`src/rtl/skeeball_hole_encoder_if.sv`:
```
// Signal bundle between the lane pins / score accumulator and the hole encoder.
// The slave side is the encoder; the master side drives the raw pins and observes the outputs.
interface skeeball_hole_encoder_if;
    logic       start;
    logic       sw0;
    logic       sw10;
    logic       sw20;
    logic       sw30;
    logic       sw40;
    logic       sw50;
    logic       sw100;
    logic       playstate;
    logic       in0;
    logic       in10;
    logic       in20;
    logic       in30;
    logic       in40;
    logic       in50;
    logic       in100;
    logic [3:0] balls_left;
    logic       game_over;

    modport master (
        output start, sw0, sw10, sw20, sw30, sw40, sw50, sw100,
        input  playstate, in0, in10, in20, in30, in40, in50, in100, balls_left, game_over
    );

    modport slave (
        input  start, sw0, sw10, sw20, sw30, sw40, sw50, sw100,
        output playstate, in0, in10, in20, in30, in40, in50, in100, balls_left, game_over
    );
endinterface

```
`src/rtl/skeeball_hole_encoder.sv`:
```
// Skeeball lane front end: synchronizes and debounces the hole sensors and start button,
// serializes hits into one-hot score pulses, and runs the IDLE/PLAY/OVER/CLEAR game flow.
module skeeball_hole_encoder #(
    parameter int DEBOUNCE_CYCLES = 4,
    parameter int BALLS           = 9
) (
    input  logic                         clk,
    input  logic                         reset,
    skeeball_hole_encoder_if.slave       bus
);
    localparam int NSW      = 7;
    localparam int NCH      = NSW + 1;
    localparam int START_CH = NSW;

    typedef enum logic [1:0] {IDLE, PLAY, OVER, CLEAR} state_t;

    state_t           r_state;
    state_t           w_state_next;
    logic [NCH-1:0]   w_raw;
    logic [NCH-1:0]   w_rise;
    logic [NSW-1:0]   r_pend;
    logic [NSW-1:0]   w_grant;
    logic [NSW-1:0]   w_fire;
    logic [NSW-1:0]   r_in;
    logic [3:0]       r_balls;
    logic             w_play_ok;
    logic             w_start_evt;
    logic             w_playstate;
    logic             w_game_over;

    // Channel order is by score value so that the highest index wins arbitration.
    assign w_raw = {bus.start, bus.sw100, bus.sw50, bus.sw40, bus.sw30, bus.sw20, bus.sw10, bus.sw0};

    generate
        for (genvar gi = 0; gi < NCH; gi++) begin : g_cond
            logic       r_s1;
            logic       r_s2;
            logic       r_db;
            logic [7:0] r_cnt;
            logic       w_expire;

            assign w_expire   = (r_s2 != r_db) && (r_cnt == 8'(DEBOUNCE_CYCLES - 1));
            assign w_rise[gi] = w_expire && r_s2;

            always_ff @(posedge clk) begin
                if (reset) begin
                    r_s1  <= 1'b0;
                    r_s2  <= 1'b0;
                    r_db  <= 1'b0;
                    r_cnt <= 8'd0;
                end else begin
                    r_s1 <= w_raw[gi];
                    r_s2 <= r_s1;
                    if (r_s2 == r_db) begin
                        r_cnt <= 8'd0;
                    end else if (w_expire) begin
                        r_db  <= r_s2;
                        r_cnt <= 8'd0;
                    end else begin
                        r_cnt <= r_cnt + 8'd1;
                    end
                end
            end
        end
    endgenerate

    assign w_start_evt = w_rise[START_CH];

    always_comb begin
        w_grant = '0;
        for (int i = 0; i < NSW; i++) begin
            if (r_pend[i]) begin
                w_grant    = '0;
                w_grant[i] = 1'b1;
            end
        end
    end

    // Once the last ball is scored no further pulse may issue before OVER takes effect.
    assign w_play_ok = (r_state == PLAY) && (r_balls != 4'd0);
    assign w_fire    = w_play_ok ? w_grant : '0;

    always_ff @(posedge clk) begin
        if (reset) begin
            r_state <= IDLE;
        end else begin
            r_state <= w_state_next;
        end
    end

    always_comb begin
        w_state_next = r_state;
        w_playstate  = 1'b0;
        w_game_over  = 1'b0;
        case (r_state)
            IDLE: begin
                if (w_start_evt) w_state_next = PLAY;
            end
            PLAY: begin
                w_playstate = 1'b1;
                if (r_balls == 4'd0) w_state_next = OVER;
            end
            OVER: begin
                w_playstate = 1'b1;
                w_game_over = 1'b1;
                if (w_start_evt) w_state_next = CLEAR;
            end
            CLEAR: begin
                w_state_next = PLAY;
            end
            default: w_state_next = IDLE;
        endcase
    end

    always_ff @(posedge clk) begin
        if (reset) begin
            r_pend  <= '0;
            r_in    <= '0;
            r_balls <= 4'd0;
        end else begin
            r_pend <= w_play_ok ? ((r_pend & ~w_grant) | w_rise[NSW-1:0]) : '0;
            r_in   <= w_fire;
            if (r_state != PLAY && w_state_next == PLAY) begin
                r_balls <= 4'(BALLS);
            end else if (|w_fire) begin
                r_balls <= r_balls - 4'd1;
            end
        end
    end

    assign bus.playstate  = w_playstate;
    assign bus.game_over  = w_game_over;
    assign bus.balls_left = r_balls;
    assign bus.in0        = r_in[0];
    assign bus.in10       = r_in[1];
    assign bus.in20       = r_in[2];
    assign bus.in30       = r_in[3];
    assign bus.in40       = r_in[4];
    assign bus.in50       = r_in[5];
    assign bus.in100      = r_in[6];
endmodule
```
`src/flat_wrapper.sv`:
```
// flat-port wrapper written by rule: the top's interface ports become plain ports
module skeeball_hole_encoder_flat 
#(
    parameter int DEBOUNCE_CYCLES = 4,
    parameter int BALLS           = 9
)
  (clk, reset, bus_start, bus_sw0, bus_sw10, bus_sw20, bus_sw30, bus_sw40, bus_sw50, bus_sw100, bus_playstate, bus_in0, bus_in10, bus_in20, bus_in30, bus_in40, bus_in50, bus_in100, bus_balls_left, bus_game_over);
  skeeball_hole_encoder_if bus_i ();
  input  logic clk;
  input  logic reset;
  input wire logic [$bits(bus_i.start)-1:0] bus_start;
  input wire logic [$bits(bus_i.sw0)-1:0] bus_sw0;
  input wire logic [$bits(bus_i.sw10)-1:0] bus_sw10;
  input wire logic [$bits(bus_i.sw20)-1:0] bus_sw20;
  input wire logic [$bits(bus_i.sw30)-1:0] bus_sw30;
  input wire logic [$bits(bus_i.sw40)-1:0] bus_sw40;
  input wire logic [$bits(bus_i.sw50)-1:0] bus_sw50;
  input wire logic [$bits(bus_i.sw100)-1:0] bus_sw100;
  output wire logic [$bits(bus_i.playstate)-1:0] bus_playstate;
  output wire logic [$bits(bus_i.in0)-1:0] bus_in0;
  output wire logic [$bits(bus_i.in10)-1:0] bus_in10;
  output wire logic [$bits(bus_i.in20)-1:0] bus_in20;
  output wire logic [$bits(bus_i.in30)-1:0] bus_in30;
  output wire logic [$bits(bus_i.in40)-1:0] bus_in40;
  output wire logic [$bits(bus_i.in50)-1:0] bus_in50;
  output wire logic [$bits(bus_i.in100)-1:0] bus_in100;
  output wire logic [$bits(bus_i.balls_left)-1:0] bus_balls_left;
  output wire logic [$bits(bus_i.game_over)-1:0] bus_game_over;
  assign bus_i.start = bus_start;
  assign bus_i.sw0 = bus_sw0;
  assign bus_i.sw10 = bus_sw10;
  assign bus_i.sw20 = bus_sw20;
  assign bus_i.sw30 = bus_sw30;
  assign bus_i.sw40 = bus_sw40;
  assign bus_i.sw50 = bus_sw50;
  assign bus_i.sw100 = bus_sw100;
  assign bus_playstate = bus_i.playstate;
  assign bus_in0 = bus_i.in0;
  assign bus_in10 = bus_i.in10;
  assign bus_in20 = bus_i.in20;
  assign bus_in30 = bus_i.in30;
  assign bus_in40 = bus_i.in40;
  assign bus_in50 = bus_i.in50;
  assign bus_in100 = bus_i.in100;
  assign bus_balls_left = bus_i.balls_left;
  assign bus_game_over = bus_i.game_over;
  skeeball_hole_encoder #(.DEBOUNCE_CYCLES(DEBOUNCE_CYCLES), .BALLS(BALLS)) u_core (.clk(clk), .reset(reset), .bus(bus_i));
endmodule
```
`config.mk`:
```
export PLATFORM = ihp-sg13g2
export DESIGN_NAME = skeeball_hole_encoder_flat
export DESIGN_NICKNAME = d
export VERILOG_FILES = /design/src/rtl/skeeball_hole_encoder_if.sv /design/src/rtl/skeeball_hole_encoder.sv /design/src/flat_wrapper.sv
export SDC_FILE = /design/constraint.sdc
export NUM_CORES = 1
export LEC_CHECK = 0
export ABC_AREA = 0
export BUFFER_PORTS_ARGS = -buffer_cell sg13g2_buf_1
export CAP_MARGIN = 10
export CORE_UTILIZATION = 40
export DETAILED_ROUTE_END_ITERATION = 8
export PLACE_DENSITY_LB_ADDON = 0.3
export SLEW_MARGIN = 10
export SYNTH_ARGS = -nofsm -noshare
export SYNTH_HDL_FRONTEND = slang
export SYNTH_SLANG_ARGS = --single-unit
```
`constraint.sdc`:
```
create_clock -name clk -period 1.4 [get_ports clk]
set_input_delay 0.28 -clock clk [delete_from_list [all_inputs] [get_ports clk]]
set_output_delay 0.28 -clock clk [all_outputs]
set_load 0.005 [all_outputs]
```
`ihp-sg13g2_excerpts/config.mk`:
```
# From ihp-sg13g2/config.mk (excerpt)
# The design's config.mk overrides what is set with ?=.
export DONT_USE_CELLS += \
sg13g2_lgcp_1 \
sg13g2_sighold \
sg13g2_slgcp_1 \
sg13g2_dfrbp_2
export IO_PLACER_V ?= Metal2
export IO_PLACER_H ?= Metal3
export CORE_MARGIN ?= 17.5
export PLACE_DENSITY ?= 0.65
export MIN_ROUTING_LAYER    ?= Metal2
export MAX_ROUTING_LAYER    ?= Metal5
```
`ihp-sg13g2_excerpts/tech.lef`:
```
# From ihp-sg13g2/lef/sg13g2_tech.lef (excerpt)
LAYER Metal2
  TYPE ROUTING ;
  DIRECTION VERTICAL ;
  PITCH 0.48 ;
  WIDTH 0.20 ;
END Metal2
LAYER Metal3
  TYPE ROUTING ;
  DIRECTION HORIZONTAL ;
  PITCH 0.42 ;
  WIDTH 0.20 ;
END Metal3
LAYER Metal4
  TYPE ROUTING ;
  DIRECTION VERTICAL ;
  PITCH 0.48 ;
  WIDTH 0.20 ;
END Metal4
LAYER Metal5
  TYPE ROUTING ;
  DIRECTION HORIZONTAL ;
  PITCH 0.42 ;
  WIDTH 0.20 ;
END Metal5
# From ihp-sg13g2/lef/sg13g2_stdcell.lef (excerpt)
SITE CoreSite
  CLASS CORE ;
  SIZE 0.48 BY 3.78 ;
END CoreSite
```
`ihp-sg13g2_excerpts/setRC.tcl`:
```
# From ihp-sg13g2/setRC.tcl (excerpt)
# kohm/um and pF/um, for estimates until the routed wires are extracted.
set_layer_rc -layer Metal2 -resistance 2.53519E-03 -capacitance 1.69121E-04
set_layer_rc -layer Metal3 -resistance 1.54329E-03 -capacitance 1.82832E-04
set_layer_rc -layer Metal4 -resistance 6.31424E-04 -capacitance 1.66454E-04
set_layer_rc -layer Metal5 -resistance 6.84051E-04 -capacitance 8.57431E-05
set_wire_rc -signal -resistance 2.07259E-03 -capacitance 1.73072E-04
set_wire_rc -clock -resistance 2.48603E-03 -capacitance 1.44812E-04
```
`ihp-sg13g2_excerpts/cells.lib`:
```
/* Excerpt of the cell library that the flow read, with its values unchanged. It holds, for a
   selection of cell families, the type with the most total area after synthesis (run 1). Some cells
   of the worst setup path after layout (run 1) are included. Some of that path's arcs have their
   delay table, in full. The other tables are samples, cut to their first index points. Other cells,
   attributes and tables are omitted. */
/* ihp-sg13g2/lib/sg13g2_stdcell_typ_1p20V_25C.lib */
library (sg13g2_stdcell_typ_1p20V_25C) {
  delay_model : table_lookup;
  capacitive_load_unit (1,pf);
  leakage_power_unit : "1pW";
  time_unit : "1ns";
  voltage_unit : "1V";
  input_threshold_pct_fall : 50;
  input_threshold_pct_rise : 50;
  nom_temperature : 25;
  nom_voltage : 1.2;
  output_threshold_pct_fall : 50;
  output_threshold_pct_rise : 50;
  slew_lower_threshold_pct_fall : 20;
  slew_lower_threshold_pct_rise : 20;
  slew_upper_threshold_pct_fall : 80;
  slew_upper_threshold_pct_rise : 80;
  operating_conditions (sg13g2_stdcell_typ_1p20V_25C) {
    process : 1;
    temperature : 25;
    voltage : 1.2;
  }
  power_lut_template (POWER_7x7ds1) {
    variable_1 : input_transition_time;
    variable_2 : total_output_net_capacitance;
  }
  lu_table_template (TIMING_DELAY_7x7ds1) {
    variable_1 : input_net_transition;
    variable_2 : total_output_net_capacitance;
  }
  power_lut_template (passive_POWER_7x1ds1) {
    variable_1 : input_transition_time;
  }
  cell (sg13g2_dfrbpq_1) {
    area : 48.9888;
    cell_leakage_power : 510.516;
    pin (Q) {
      direction : "output";
      function : "IQ";
    }
    pin (CLK) {
      direction : "input";
      capacitance : 0.00276968;
      internal_power () {
        rise_power (passive_POWER_7x1ds1) {
          index_1 ("0.0186, 0.0966");
          values ( \
            "0.0110468, 0.0106605" \
          );
        }
      }
    }
    pin (D) {
      direction : "input";
      capacitance : 0.00141962;
    }
    pin (RESET_B) {
      direction : "input";
      capacitance : 0.00508666;
    }
    ff (IQ,IQN) {
      clear : "RESET_B'";
      clocked_on : "CLK";
      next_state : "D";
    }
  }
  cell (sg13g2_nand2_1) {
    area : 7.2576;
    cell_leakage_power : 81.2456;
    pin (Y) {
      direction : "output";
      function : "!(A*B)";
    }
    pin (A) {
      direction : "input";
      capacitance : 0.00288593;
    }
    pin (B) {
      direction : "input";
      capacitance : 0.00297812;
    }
  }
  cell (sg13g2_nor2_1) {
    area : 7.2576;
    cell_leakage_power : 82.9235;
    pin (Y) {
      direction : "output";
      function : "!(A+B)";
      internal_power () {
        related_pin : "B";
        rise_power (POWER_7x7ds1) {
          index_1 ("0.0186, 0.0966, 0.174");
          index_2 ("0.001, 0.0234, 0.039");
          values ( \
            "0.00214703, 0.00254861, 0.00255102", \
            "0.00206685, 0.00230515, 0.00233929", \
            "0.00221496, 0.00228389, 0.00230219" \
          );
        }
      }
    }
    pin (A) {
      direction : "input";
      capacitance : 0.00304068;
    }
    pin (B) {
      direction : "input";
      capacitance : 0.00291906;
    }
  }
  cell (sg13g2_nor3_1) {
    area : 9.072;
    pin (Y) {
      direction : "output";
      function : "!(A+B+C)";
      timing () {
        related_pin : "B";
        timing_sense : negative_unate;
        timing_type : combinational;
        cell_rise (TIMING_DELAY_7x7ds1) {
          index_1 ("0.0186, 0.0966, 0.174, 0.3294, 0.6408, 1.263, 2.5074");
          index_2 ("0.001, 0.0234, 0.039, 0.0648, 0.108, 0.18, 0.3");
          values ( \
            "0.0713288, 0.270165, 0.406929, 0.632144, 1.00944, 1.63824, 2.68612", \
            "0.0964829, 0.298894, 0.436026, 0.66196, 1.03993, 1.66866, 2.71678", \
            "0.112423, 0.325133, 0.462346, 0.688677, 1.06671, 1.69619, 2.74478", \
            "0.133441, 0.375226, 0.51581, 0.743072, 1.12124, 1.75103, 2.80035", \
            "0.161297, 0.45986, 0.614888, 0.851935, 1.23404, 1.86441, 2.91316", \
            "0.203621, 0.587076, 0.772111, 1.03961, 1.44614, 2.08793, 3.13766", \
            "0.268895, 0.768212, 1.00489, 1.33168, 1.80298, 2.50073, 3.58586" \
          );
        }
      }
    }
    pin (A) {
      direction : "input";
      capacitance : 0.00301098;
    }
    pin (B) {
      direction : "input";
      capacitance : 0.00302226;
    }
    pin (C) {
      direction : "input";
      capacitance : 0.00289876;
    }
  }
  cell (sg13g2_or4_1) {
    area : 14.5152;
    pin (X) {
      direction : "output";
      function : "(A+B+C+D)";
      timing () {
        related_pin : "A";
        timing_sense : positive_unate;
        timing_type : combinational;
        cell_fall (TIMING_DELAY_7x7ds1) {
          index_1 ("0.0186, 0.0966, 0.174, 0.3294, 0.6408, 1.263, 2.5074");
          index_2 ("0.001, 0.0234, 0.039, 0.0648, 0.108, 0.18, 0.3");
          values ( \
            "0.186325, 0.273292, 0.314355, 0.376627, 0.47518, 0.635858, 0.90263", \
            "0.21251, 0.299456, 0.341238, 0.403, 0.501472, 0.662333, 0.928837", \
            "0.231399, 0.318971, 0.360401, 0.422785, 0.520952, 0.681753, 0.948369", \
            "0.259576, 0.349301, 0.391453, 0.454151, 0.552887, 0.713769, 0.980452", \
            "0.297874, 0.392412, 0.436033, 0.500334, 0.599201, 0.760749, 1.0277", \
            "0.342544, 0.448359, 0.494647, 0.560988, 0.661532, 0.823234, 1.09098", \
            "0.390952, 0.517973, 0.570618, 0.642783, 0.748923, 0.912335, 1.18113" \
          );
        }
      }
    }
    pin (A) {
      direction : "input";
      capacitance : 0.00258785;
    }
    pin (B) {
      direction : "input";
      capacitance : 0.00249715;
    }
    pin (C) {
      direction : "input";
      capacitance : 0.00246439;
    }
    pin (D) {
      direction : "input";
      capacitance : 0.00238229;
    }
  }
  cell (sg13g2_xor2_1) {
    area : 14.5152;
    cell_leakage_power : 184.817;
    pin (X) {
      direction : "output";
      function : "(A^B)";
    }
    pin (A) {
      direction : "input";
      capacitance : 0.00574527;
    }
    pin (B) {
      direction : "input";
      capacitance : 0.00513561;
    }
  }
}
```
* Word level (Yosys, flattened, before mapping) *
Cells that the tools add are included.

operators by class
  add/sub/neg operators = 9
  equality and inequality tests = 29
  mux-type cells = 16
  bitwise logic cells = 12
  reduce and logical (&&, ||, !) cells = 42

operators with widths
  cell                                                                    count
  8-bit by 1-bit adder with 8-bit output (second input constant)          8
  8-bit by 2-bit equality test with 1-bit output (second input constant)  8
  3-bit OR reduction                                                      8
  1-bit logical AND                                                       18
  2-bit AND reduction                                                     8
  7-bit 2-to-1 mux                                                        2
  4-bit 2-to-1 mux                                                        3
  1-bit NOT                                                               9
  1-bit equality test                                                     8
  2-bit 2-to-1 mux                                                        4
  1-bit inequality test                                                   8
  2-bit one-hot mux with 4 select lines                                   1
  7-bit bitwise AND                                                       1
  7-bit NOT                                                               1
  7-bit OR                                                                1
  7-bit OR reduction                                                      1
  6-bit 2-to-1 mux                                                        1
  2-bit OR reduction                                                      3
  5-bit 2-to-1 mux                                                        1
  2-bit by 1-bit equality test with 1-bit output (second input constant)  2
  2-bit equality test (second input constant)                             2
  4-bit logical NOT                                                       1
  4-bit nonzero test                                                      1
  4-bit by 1-bit subtractor with 4-bit output (second input constant)     1
  other kinds (5)                                                         7

storage, ports and cells
  register bits after elaboration = 108
  bits of input ports = 10
  word-level logic and storage cells = 145

* Depth between registers and ports, before layout *
Gate-level depths: netlist (run 1).

  word-level depth = 11
  mapped depth = 6

* Least setup slack after synthesis (run 1) *
OpenSTA, ideal clock, no wires.

  path type = register to register
  start point = reg u_core.g_cond[7].r_cnt[3]
  end point = reg u_core.r_balls[1] (netlist: u_core.bus.balls_left[1])
  library setup time = 123 ps
  arrival time = 911 ps
  slack = 365 ps
  stages on the path, launching flop included = 7
  period minus slack after synthesis = 1035 ps
  cells stage by stage = dfrbpq_1 > or4_1 > or4_1 > buf_4 > nor4_2 > or3_2 > a21oi_1

between the ends
  cells in the longest elaborated chain, start to end = 8
  elaborated cells on any way between the ends = 9

RTL lines
  element                                           line                                                       source
  from (decl)                                       skeeball_hole_encoder.sv:39                                logic [7:0] r_cnt;
  from (signal assigned)                            skeeball_hole_encoder.sv:60                                r_cnt <= r_cnt + 8'd1;
  8-bit by 2-bit equality test with 1-bit output *  skeeball_hole_encoder.sv:42                                assign w_expire = (r_s2 != r_db) && (r_cnt == 8'(DEBOUNCE_CYCLES - 1));
  1-bit logical AND *                               skeeball_hole_encoder.sv:42
  1-bit logical AND *                               skeeball_hole_encoder.sv:43                                assign w_rise[gi] = w_expire && r_s2;
  2-bit 2-to-1 mux, on equally long branches        skeeball_hole_encoder.sv:106, skeeball_hole_encoder.sv:97
  2-bit one-hot mux with 4 select lines *           skeeball_hole_encoder.sv:95                                case (r_state)
  2-bit by 1-bit equality test with 1-bit output *  skeeball_hole_encoder.sv:123                               if (r_state != PLAY && w_state_next == PLAY) begin
  1-bit logical AND *                               skeeball_hole_encoder.sv:123
  2-bit OR reduction (no line) *                    -
  to (signal assigned)                              skeeball_hole_encoder.sv:124                               r_balls <= 4'(BALLS);
  to (signal assigned)                              skeeball_hole_encoder.sv:126                               r_balls <= r_balls - 4'd1;
  to (decl)                                         skeeball_hole_encoder.sv:25                                logic [3:0] r_balls;

Every way passes the cells marked *; elsewhere a longest branch is shown, timed or not.
A chain may end at the register's enable or synchronous reset.

* Worst setup path after layout (run 1) *
  start point = reg u_core.g_cond[7].r_cnt[3]
  end point = reg u_core.r_balls[0] (netlist: u_core.bus.balls_left[0])

between the ends
  cells in the longest elaborated chain, start to end = 8
  elaborated cells on any way between the ends = 10

RTL lines
  element                                                        line
  8-bit by 2-bit equality test with 1-bit output *               skeeball_hole_encoder.sv:42
  1-bit logical AND *                                            skeeball_hole_encoder.sv:42
  1-bit logical AND *                                            skeeball_hole_encoder.sv:43
  2-bit 2-to-1 mux, on equally long branches                     skeeball_hole_encoder.sv:106, skeeball_hole_encoder.sv:97
  2-bit one-hot mux with 4 select lines *                        skeeball_hole_encoder.sv:95
  2-bit by 1-bit equality test with 1-bit output *               skeeball_hole_encoder.sv:123
  1-bit logical AND *                                            skeeball_hole_encoder.sv:123
  4-bit 2-to-1 mux / 2-bit nonzero test (equally long branches)  -

Marks and branches as above.

* Cells and area after synthesis (run 1), for the excerpt's cell types *
cells by type
  cell type                      count  area (um^2)
  dfrbpq_1                       108    5290.8
  nor2_1                         79     573.4
  xor2_1                         34     493.5
  nand2_1                        29     210.5
  nor3_1                         21     190.5
  or4_1                          11     159.7
  types not in the excerpt (23)  173    1767.2
  total                          455    8685.5

* Slew, load and delay along the final worst setup path (run 1) *
With extracted wires. A load is pins plus wire; the timer also models wire resistance, so a delay can differ from the table's value at that load.

launch
  path type = register to register
  clock arrival at the launching flip-flop = 0.2929 ns

arc by arc
  cell type  pins      edge in and out  input wire delay (ns)  input transition (ns)  output load (pF)  arc delay (ns)  output arrival (ns)
  dfrbpq_1   CLK -> Q  rise -> fall     0.0000                 0.0290                 0.0144            0.1920          0.4849
  or4_1      A -> X    fall -> fall     0.0001                 0.0522                 0.0037            0.2082          0.6932
  or4_1      C -> X    fall -> fall     0.0000                 0.0436                 0.0299            0.2785          0.9717
  nor3_1     B -> Y    fall -> rise     0.0005                 0.1229                 0.0098            0.1830          1.1552
  nor3_1     C -> Y    rise -> fall     0.0002                 0.1666                 0.0081            0.0877          1.2431
  nor3_1     B -> Y    fall -> rise     0.0001                 0.0591                 0.0031            0.1031          1.3462

end of the path
  arrival time = 1.3463 ns
  data required time = 1.5616 ns
  slack = 0.2153 ns

==> impl_metrics.py, run 1 <==
metrics = {
    "critical_path": {
        "slowest_delay_ns": 0.28,
        "cp_max_fo": 5,
        "critical_path.cell_chain": "or4_1 > or4_1 > nor3_1 > nor3_1 > nor3_1",
        "cp-start-kind": "register",
        "cpMostUsedCell": "nor3_1",
        "cp_slowest_cell": "or4_1",
        "required_ns": 1.56,
        "path_class": "register to register",
        "ff2ff_path_depth": 5,
        "cp.arrival_ns": 1.35,
        "cp-end-kind": "register",
    },
    "synth": {
        "synth.area.top_cells": "dfrbpq_1, nor2_1, xor2_1, xnor2_1, nor2b_1",
        "synth_compound_area_share_pct": 2.13,
        "mappedNetlistArea_um2": 8690,
        "synth_cells": 455,
        "ys.flop_type": "dfrbpq_1",
        "synth_comb_area_leader": "simple AND/OR/NAND/NOR gates",
        "ys_seq_area_share_pct": 60.9,
        "yosysTopAreaCellShare_pct": 60.9,
        "synth-seq-cells": 108,
        "synth.avg_cell_area_um2": 19.1,
        "yosys.area.top_type": "dfrbpq_1",
        "yosys_warnings": 1,
        "synth-xor-area-share_pct": 10.5,
        "muxShareOfSynthArea_pct": 0.836,
        "ys_types": 29,
        "synthSimpleGateAreaFrac_pct": 22.7,
    },
    "final_layout": {
        "area.sequential_um2": 5290,
        "multi_input_area_um2": 3150,
        "drive_above_1_share_pct": 3.83,
        "finalNetCount": 608,
        "layout_common_cells": "dfrbpq_1, tiehi, nor2_1, xor2_1",
        "synthToLayoutAreaGrowth_pct": 19.3,
        "diodes": 0,
        "design_area_um2": 10400,
        "nFillCells": 1218,
        "instances_no_fill": 600,
    },
    "global_routing": {
        "grt_max_degree": 17,
        "grt_antenna_before_repair": 0,
        "grt_pass1_wl_um": 17500,
        "grt_usage_pct": 4.49,
        "gr-total-overflow": 0,
        "grt_pass1_vias": 3190,
    },
    "timing": {
        "fin_setup_tns_ns": 0,
        "hold_viol": 0,
        "setup_viol": 0,
        "rsz0062_at_grt": "no",
        "setup_slack_ns": 0.215,
        "worstMarginPinSlew_ns": 0.227,
        "drv_fanout": 1,
        "finClkSkew_ns": 0.00344,
        "maxSlewHeadroom_pct": 90.9,
        "fmax_ghz": 0.844,
        "slew_viol_final": 0,
        "min_period_ns": 1.18,
        "finalCritPeriodShare_pct": 84.6,
    },
    "place": {
        "pre_cts_slack_ns": 0.265,
        "portBuffers": 22,
        "dpl.cell_count": 579,
        "place_area_um2": 9590,
        "hpwlAfterDp_um": 7680,
        "place.gp.congestion": 0.453,
    },
    "routing": {
        "viasPerCell": 4.92,
        "drt_iter0_markers": 97,
        "dr.pass1.iters": 4,
        "ant_nets": 0,
        "vias": 2952,
        "drc": 0,
        "wl_um": 10300,
        "wl_per_cell_um": 17.2,
    },
    "floorplanning": {
        "die_area_um2": 33300,
        "die_w_um": 182,
        "die_height_um": 182,
        "start_util_pct": 41.2,
        "tapCellCount": 0,
        "ios": 23,
        "coreArea_um2": 21100,
        "row_count": 38,
    },
    "power_and_ir_drop": {
        "cellLeakagePower_nw": 714,
        "power.density_nw_per_um2": 662,
        "pwr-share-clk_pct": 37.2,
        "internal-power_mw": 5.95,
        "peakVddDrop_mv": 4.67,
        "power.switching_mw": 0.903,
        "power_mw": 6.86,
        "seq_power_share_pct": 61.5,
        "netSwitchingFraction_pct": 13.2,
        "power_frac_comb_pct": 1.3,
    },
    "hold_path": {
        "hold_depth": 2,
        "min_path_type": "input pin to register",
    },
    "clock_tree": {
        "clock_path_buffers": 2,
        "clk_pin_slew_worst_paths_ns": 0.03,
        "cts_tree": "done",
        "clk_latency_ns": 0.29,
        "post_cts_resized": 0,
        "cts_made_buffers": 17,
        "cts_setup_buffers": 0,
        "clock_sinks": 108,
        "ctsHoldBuffers": 0,
        "htree_levels": 4,
        "cts_root_buffer": "buf_8",
    },
    "job": {
        "maxCapViolations": 0,
    },
    "status": {
        "status": "complete, but fails checks",
        "violations": "fanout limit",
    },
}
[metrics by stage]
step	hold WS [ns]	util [%]
6_report	0.130	49.1
5_1_grt	0.113	49.1
4_1_cts	0.109	49.1
3_5_place_dp	0.252	45.5
3_3_place_gp	0.251	45.5
2_1_floorplan	0.246	-
[flip-flops by register name (all words and copies together) (netlist names)]
register	cells
u_core.bus.balls_left	4
u_core.g_cond.r_cnt	64
u_core.g_cond.r_db	8
u_core.g_cond.r_s1	8
u_core.g_cond.r_s2	8
u_core.r_in	7
u_core.r_pend	7
u_core.r_state	2
[layout make-up]
type / count / share of cell area, %
flip-flops and latches: 108 / 51.1
clock buffers: 17 / 7.23
tie cells: 108 / 7.56
inverters: 22 / 1.16
multi-input cells: 310 / 30.4
repair buffers: 31 / 2.40
clock inverters: 4 / 0.210
[per-layer routing]
| layer | track usage [%] | wire length, um |
|---|---|---|
| Metal3 | 7.10 | 4310 |
| Metal5 | 0 | 0 |
| Metal4 | 0 | 13 |
| Metal2 | 11.3 | 6020 |
[critical path, delay by kind of cell (launching register included)]
| kind | cells | cell delay [ns] |
|---|---|---|
| simple gates | 5 | 0.86 |
| flops | 1 | 0.19 |
[final timing paths]
check	start	end	slack, ns
worst max-delay path	u_core.g_cond[7].r_cnt[3]$_SDFF_PP0_	u_core.bus.balls_left[0]$_SDFFE_PP0P_	0.22
worst min register to register	u_core.g_cond[5].r_s1$_SDFF_PP0_	u_core.g_cond[5].r_s2$_SDFF_PP0_	0.26
worst min-delay path	bus_sw10	u_core.g_cond[1].r_s1$_SDFF_PP0_	0.13
worst max register to register	u_core.g_cond[7].r_cnt[3]$_SDFF_PP0_	u_core.bus.balls_left[0]$_SDFFE_PP0P_	0.22
[logic make-up (layout without fill, tap and decap cells)]
family                    count (synthesis)  count (layout)
buffers and inverters                    36              74
AOI/OAI and AO/OA                        20              20
other                                     1             108
and+or+nand+nor                         223             223
DFF                                     108             108
xor gates and xnor gates                 63              63
muxes                                     4               4
[power groups by stage]
stage / Sequential, mW / Combinational (mW) / Clock (mW)
after floorplan: 4.25 / 0.0679 / 0
after global placement: 4.25 / 0.0869 / 0
after detailed placement: 4.25 / 0.0877 / 0
after CTS: 4.21 / 0.0882 / 2.62
after global routing: 4.21 / 0.107 / 2.73
final: 4.21 / 0.0912 / 2.55
[synthesized netlist by cell type, types with 2 or more instances]
cell	number
a21oi_1	10
and2_1	5
and4_1	3
buf_1	10
buf_2	2
buf_4	2
dfrbpq_1	108
inv_1	22
mux2_1	4
nand2_1	29
nand2b_1	14
nand3_1	13
nand3b_1	2
nand4_1	5
nor2_1	79
nor2b_1	25
nor3_1	21
nor4_1	7
nor4_2	2
o21ai_1	9
or2_1	3
or3_1	2
or4_1	11
xnor2_1	29
xor2_1	34
(Power assumes the default switching activity.)
==> run 2, diff against run 1 <==
Clock period 1.4 ns to 0.99 ns, I/O delays scaled along.
==> run 2 against run 1 <==
  * The flow finishes with violations (fanout limit, setup timing)
  * Cell area up 9.6%
  * Final cell count grew 16%
  * Clock-buffer cell count rose by 11
  * First-iteration DRC count shrank 11%
  * Worst setup slack worse by 0.30 ns
==> impl_metrics.py, run 2 (synthesized netlist as in run 1, its figures left out) <==
metrics = {
    "status": {
        "status": "complete, but fails checks",
        "violations": "fanout limit, setup timing",
    },
    "hold_path": {
        "min_path_type": "input pin to register",
    },
    "final_layout": {
        "layout_common_cells": "tiehi, buf_1, dfrbpq_1, nor2_1, xor2_1",
        "diodes": 0,
        "finalNetCount": 691,
        "layout_commonest_cell": "tiehi",
        "synthToLayoutAreaGrowth_pct": 30.8,
        "instances_no_fill": 694,
        "largest_reg_flops": 64,
        "drive_above_1_share_pct": 13.7,
        "top_register": "u_core.g_cond.r_cnt",
        "utilization_pct": 53.9,
    },
    "place": {
        "hpwlAfterDp_um": 8850,
        "portBuffers": 22,
        "place.gp.congestion": 0.475,
        "dpl.cell_count": 637,
    },
    "routing": {
        "viasPerCell": 4.74,
        "wl_per_cell_um": 17.4,
        "vias": 3288,
        "wl_metal3_um": 4720,
        "drt_iter0_markers": 86,
        "wl_metal2_um": 7340,
        "top_layer_used": "Metal4",
        "dr.pass1.iters": 4,
        "wl_um": 12100,
        "ant_nets": 0,
        "drc": 0,
        "wl_metal4_um": 20,
    },
    "timing": {
        "hold_viol": 0,
        "setup_viol": 8,
        "min_period_ns": 1.07,
        "worstMarginPinSlew_ns": 0.202,
        "drv_fanout": 1,
        "fmax_ghz": 0.935,
        "rsz0062_at_grt": "yes",
        "finalCritPeriodShare_pct": 108,
        "maxSlewHeadroom_pct": 91.9,
        "finClkSkew_ns": 0.00876,
        "slew_viol_final": 0,
        "setup_slack_ns": -0.0797,
    },
    "critical_path": {
        "cp_slowest_cell": "or4_1",
        "path_class": "register to register",
        "cp-end-kind": "register",
        "cp_top_family": "simple AND/OR/NAND/NOR gates",
        "cpMostUsedCell": "or4_1",
        "cp-start-kind": "register",
        "critical_path.cell_chain": "or4_1 > or4_1 > buf_1 > nor4_2 > or3_2 > a21oi_2",
        "cp_max_fo": 5,
        "slowest_delay_ns": 0.21,
        "cp.arrival_ns": 1.25,
        "path_buf_inv": 1,
        "required_ns": 1.17,
    },
    "global_routing": {
        "grt_pass1_vias": 3435,
        "gr-total-overflow": 0,
        "grt_max_degree": 17,
        "grt_usage_pct": 5.11,
        "grt_pass1_wl_um": 19700,
        "grt_antenna_before_repair": 0,
    },
    "clock_tree": {
        "htree_levels": 4,
        "ctsHoldBuffers": 0,
        "cts_tree": "done",
        "clock_path_buffers": 2,
        "clk_latency_ns": 0.30,
        "clock_sinks": 108,
        "cts_made_buffers": 17,
        "clk_pin_slew_worst_paths_ns": 0.03,
        "cts_root_buffer": "buf_8",
    },
    "power_and_ir_drop": {
        "power_mw": 9.92,
        "peakVddDrop_mv": 27.2,
        "cellLeakagePower_nw": 669,
        "power.density_nw_per_um2": 873,
    },
    "floorplanning": {
        "die_area_um2": 33300,
        "row_count": 38,
        "tapCellCount": 0,
        "die_w_um": 182,
        "start_util_pct": 41.2,
        "coreArea_um2": 21100,
        "die_height_um": 182,
        "ios": 23,
    },
    "job": {
        "maxCapViolations": 0,
    },
}
[run 2: routing by layer]
| layer | GRT usage [%] | vias up |
|---|---|---|
| Metal2 | 13.5 | 1351 |
| Metal5 | 0 | - |
| Metal1 | - | 1928 |
| Metal3 | 7.63 | 9 |
| Metal4 | 0 | 0 |
[run 2: worst paths after layout]
check | start | to | slack (ns) | cells after the start
setup / recovery | u_core.g_cond[7].r_cnt[3]$_SDFF_PP0_ | u_core.bus.balls_left[1]$_SDFFE_PP0P_ | -0.08 | 6
hold / removal | bus_sw100 | u_core.g_cond[6].r_s1$_SDFF_PP0_ | 0.04 | 2
setup reg to reg | u_core.g_cond[7].r_cnt[3]$_SDFF_PP0_ | u_core.bus.balls_left[1]$_SDFFE_PP0P_ | -0.08 | 6
hold reg to reg | u_core.g_cond[1].r_s1$_SDFF_PP0_ | u_core.g_cond[1].r_s2$_SDFF_PP0_ | 0.26 | 1
[run 2: timing repair]
action / in CTS / in global routing
setup buffers: 7 / 19
cloned: 0 / 0
endpoints found under the hold margin: 0 / 0
pin swaps: 8 / 32
setup endpoints to repair: 24 / 68
resized for setup: 16 / 53
[run 2: layout make-up]
class,instances,area (um2)
multi-input combinational,310,3380
fill,1136,9740
clock inverter,4,21.8
clock buffer,28,829
timing repair buffer,114,911
inverter,22,122
sequential,108,5310
tie,108,784
[run 2: power breakdown]
group	internal, mW	switching (mW)
Clock	2.56	1.26
Combinational	0.0476	0.0953
Sequential	5.95	0.0137
Total	8.55	1.37
[run 2: metrics by stage]
step	TNS [ns]	hold slack, ns	area, um2	worst slack [ns]
finish	-0.318	0.0429	11400	-0.0797
global route	-1.72	0.0152	11400	-0.140
CTS	-0.314	0.0209	11000	-0.0687
detailed placement	-1.14	0.251	10000	-0.0926
global placement	-0.106	0.252	10000	-0.0398
floorplan	-0.0222	0.246	9470	-0.0135
==> run 3, diff against run 2 <==
Settings changed: MAX_ROUTING_LAYER set to Metal4, RECOVER_POWER set to 100.
==> run 3 against run 2 <==
  * Critical path depth is the same
  * The run still ends with fanout limit, setup timing unresolved
  * Maximum frequency up 0.82%
  * Largest cell class unchanged
  * Clock-buffer cell count is the same
  * Die area is the same
  * Utilization about the same
  * Clock skew barely moved
==> impl_metrics.py, run 3 (synthesized netlist as in run 1, its figures left out) <==
metrics = {
    "place": {
        "place.gp.congestion": 0.586,
        "portBuffers": 22,
        "pre_cts_slack_ns": -0.0926,
        "hpwlAfterDp_um": 8850,
    },
    "routing": {
        "wl_metal3_um": 4740,
        "ant_nets": 0,
        "drc": 0,
        "wl_metal4_um": 46,
        "wl_metal2_um": 7440,
        "drt_iter0_markers": 98,
        "viasPerCell": 4.76,
        "wl_per_cell_um": 17.6,
        "wl_um": 12200,
        "dr.pass1.iters": 4,
        "top_layer_used": "Metal4",
        "vias": 3307,
    },
    "timing": {
        "drv_fanout": 1,
        "rsz0062_at_grt": "yes",
        "hold_viol": 0,
        "finClkSkew_ns": 0.00873,
        "min_period_ns": 1.06,
        "fmax_ghz": 0.942,
        "maxSlewHeadroom_pct": 91.9,
        "finalCritPeriodShare_pct": 107,
        "slew_viol_final": 0,
        "worstMarginPinSlew_ns": 0.203,
        "setup_slack_ns": -0.0710,
        "setup_viol": 10,
    },
    "critical_path": {
        "slowest_delay_ns": 0.21,
        "cp-start-kind": "register",
        "cp-endpoint": "u_core.bus.balls_left[1]$_SDFFE_PP0P_",
        "critical_path.cell_chain": "or4_1 > or4_1 > buf_1 > nor4_2 > or3_2 > a21oi_2",
        "cp_max_fo": 5,
        "required_ns": 1.17,
        "cp.arrival_ns": 1.24,
        "cp-end-kind": "register",
        "cpMostUsedCell": "or4_1",
        "path_class": "register to register",
        "r2r-start": "u_core.g_cond[7].r_cnt[3]$_SDFF_PP0_",
        "path_buf_inv": 1,
        "ff2ff_path_depth": 6,
        "r2r_end": "u_core.bus.balls_left[1]$_SDFFE_PP0P_",
        "crit_start": "u_core.g_cond[7].r_cnt[3]$_SDFF_PP0_",
        "cp_slowest_cell": "or4_1",
        "cp_top_family": "simple AND/OR/NAND/NOR gates",
        "cp.depth": 6,
        "rrSetupSlack_ns": -0.07,
    },
    "status": {
        "status": "complete, but fails checks",
        "violations": "fanout limit, setup timing",
    },
    "final_layout": {
        "layout_common_cells": "buf_1, tiehi, dfrbpq_1, nor2_1, xor2_1",
        "finalNetCount": 692,
        "area.sequential_um2": 5310,
        "drive_above_1_share_pct": 12.8,
        "synthToLayoutAreaGrowth_pct": 30.8,
        "utilization_pct": 53.8,
        "nFillCells": 1145,
        "top_register": "u_core.g_cond.r_cnt",
        "diodes": 0,
        "multi_input_area_um2": 3380,
        "largest_reg_flops": 64,
        "layout_commonest_cell": "buf_1",
    },
    "floorplanning": {
        "tapCellCount": 0,
        "die_height_um": 182,
        "start_util_pct": 41.2,
        "row_count": 38,
        "coreArea_um2": 21100,
        "die_area_um2": 33300,
        "die_w_um": 182,
        "ios": 23,
    },
    "clock_tree": {
        "htree_levels": 4,
        "cts_tree": "done",
        "clock_path_buffers": 2,
        "cts_made_buffers": 17,
        "clk_pin_slew_worst_paths_ns": 0.03,
        "cts_root_buffer": "buf_8",
        "clk_latency_ns": 0.30,
        "clock_sinks": 108,
    },
    "global_routing": {
        "grt_pass1_wl_um": 19800,
        "grt_pass1_vias": 3452,
        "grt_usage_pct": 7.10,
        "gr-total-overflow": 0,
        "grt_antenna_before_repair": 0,
        "grt_max_degree": 17,
    },
    "power_and_ir_drop": {
        "peakVddDrop_mv": 27.8,
        "cellLeakagePower_nw": 667,
        "power.density_nw_per_um2": 873,
    },
    "hold_path": {
        "min_path_type": "input pin to register",
    },
    "job": {
        "maxCapViolations": 0,
    },
}
-- run 3: changes by cell type in the layout (fill, tap and decap cells not counted) --
cell and delta:
buf_1 +7, buf_2 -6, a21oi_1 -1, a21oi_2 +1, and2_1 +1, and2_2 -1
dfrbpq_1 -1, dfrbpq_2 +1, nand2_1 +1, nand2_2 -1
-- run 3: per-layer routing --
layer,vias up,global-route usage (%)
Metal1,1928,-
Metal2,1369,13.5
Metal3,10,7.61
Metal4,0,0
Metal5,-,-
-- run 3: repair_timing --
action | CTS | global route
cloned | 0 | 0
hold buffers | 0 | 0
setup buffers | 7 | 19
gates resized for setup | 16 | 54
pin swaps | 8 | 31
endpoints found under the setup margin | 24 | 67
-- run 3: worst min path at each step --
stage / to / cells past startpoint / from
final: u_core.g_cond[6].r_s1$_SDFF_PP0_ / 2 / bus_sw100
after global routing: u_core.g_cond[6].r_s1$_SDFF_PP0_ / 2 / bus_sw100
after CTS: u_core.g_cond[6].r_s1$_SDFF_PP0_ / 2 / bus_sw100
after detailed placement: u_core.g_cond[0].r_s2$_SDFF_PP0_ / 1 / u_core.g_cond[0].r_s1$_SDFF_PP0_
after global placement: u_core.g_cond[7].r_s2$_SDFF_PP0_ / 1 / u_core.g_cond[7].r_s1$_SDFF_PP0_
after floorplan: u_core.g_cond[0].r_s2$_SDFF_PP0_ / 1 / u_core.g_cond[0].r_s1$_SDFF_PP0_
-- run 3: cell type report --
| class | count | share of cell area, % |
|---|---|---|
| sequential | 108 | 46.8 |
| tie | 108 | 6.90 |
| timing repair buffer | 115 | 7.99 |
| inverter | 22 | 1.07 |
| clock inverter | 4 | 0.192 |
| clock buffer | 28 | 7.30 |
| multi-input combinational | 310 | 29.8 |
-- run 3: power breakdown --
| part | switching, mW | total (mW) | internal [mW] |
|---|---|---|---|
| logic | 0.0951 | 0.142 | 0.0467 |
| registers | 0.0137 | 5.96 | 5.95 |
| clock network | 1.26 | 3.81 | 2.56 |
-- run 3: stage by stage --
step	hold WS (ns)	TNS (ns)	power, mW	cells	cell area, um2
2_1_floorplan	0.246	-0.0222	6.11	562	9470
3_3_place_gp	0.252	-0.106	6.14	637	10000
3_5_place_dp	0.251	-1.14	6.15	637	10000
4_1_cts	0.0209	-0.314	9.99	676	11000
5_1_grt	0.0122	-2.28	10.2	695	11400
6_report	0.0427	-0.331	9.92	695	11400
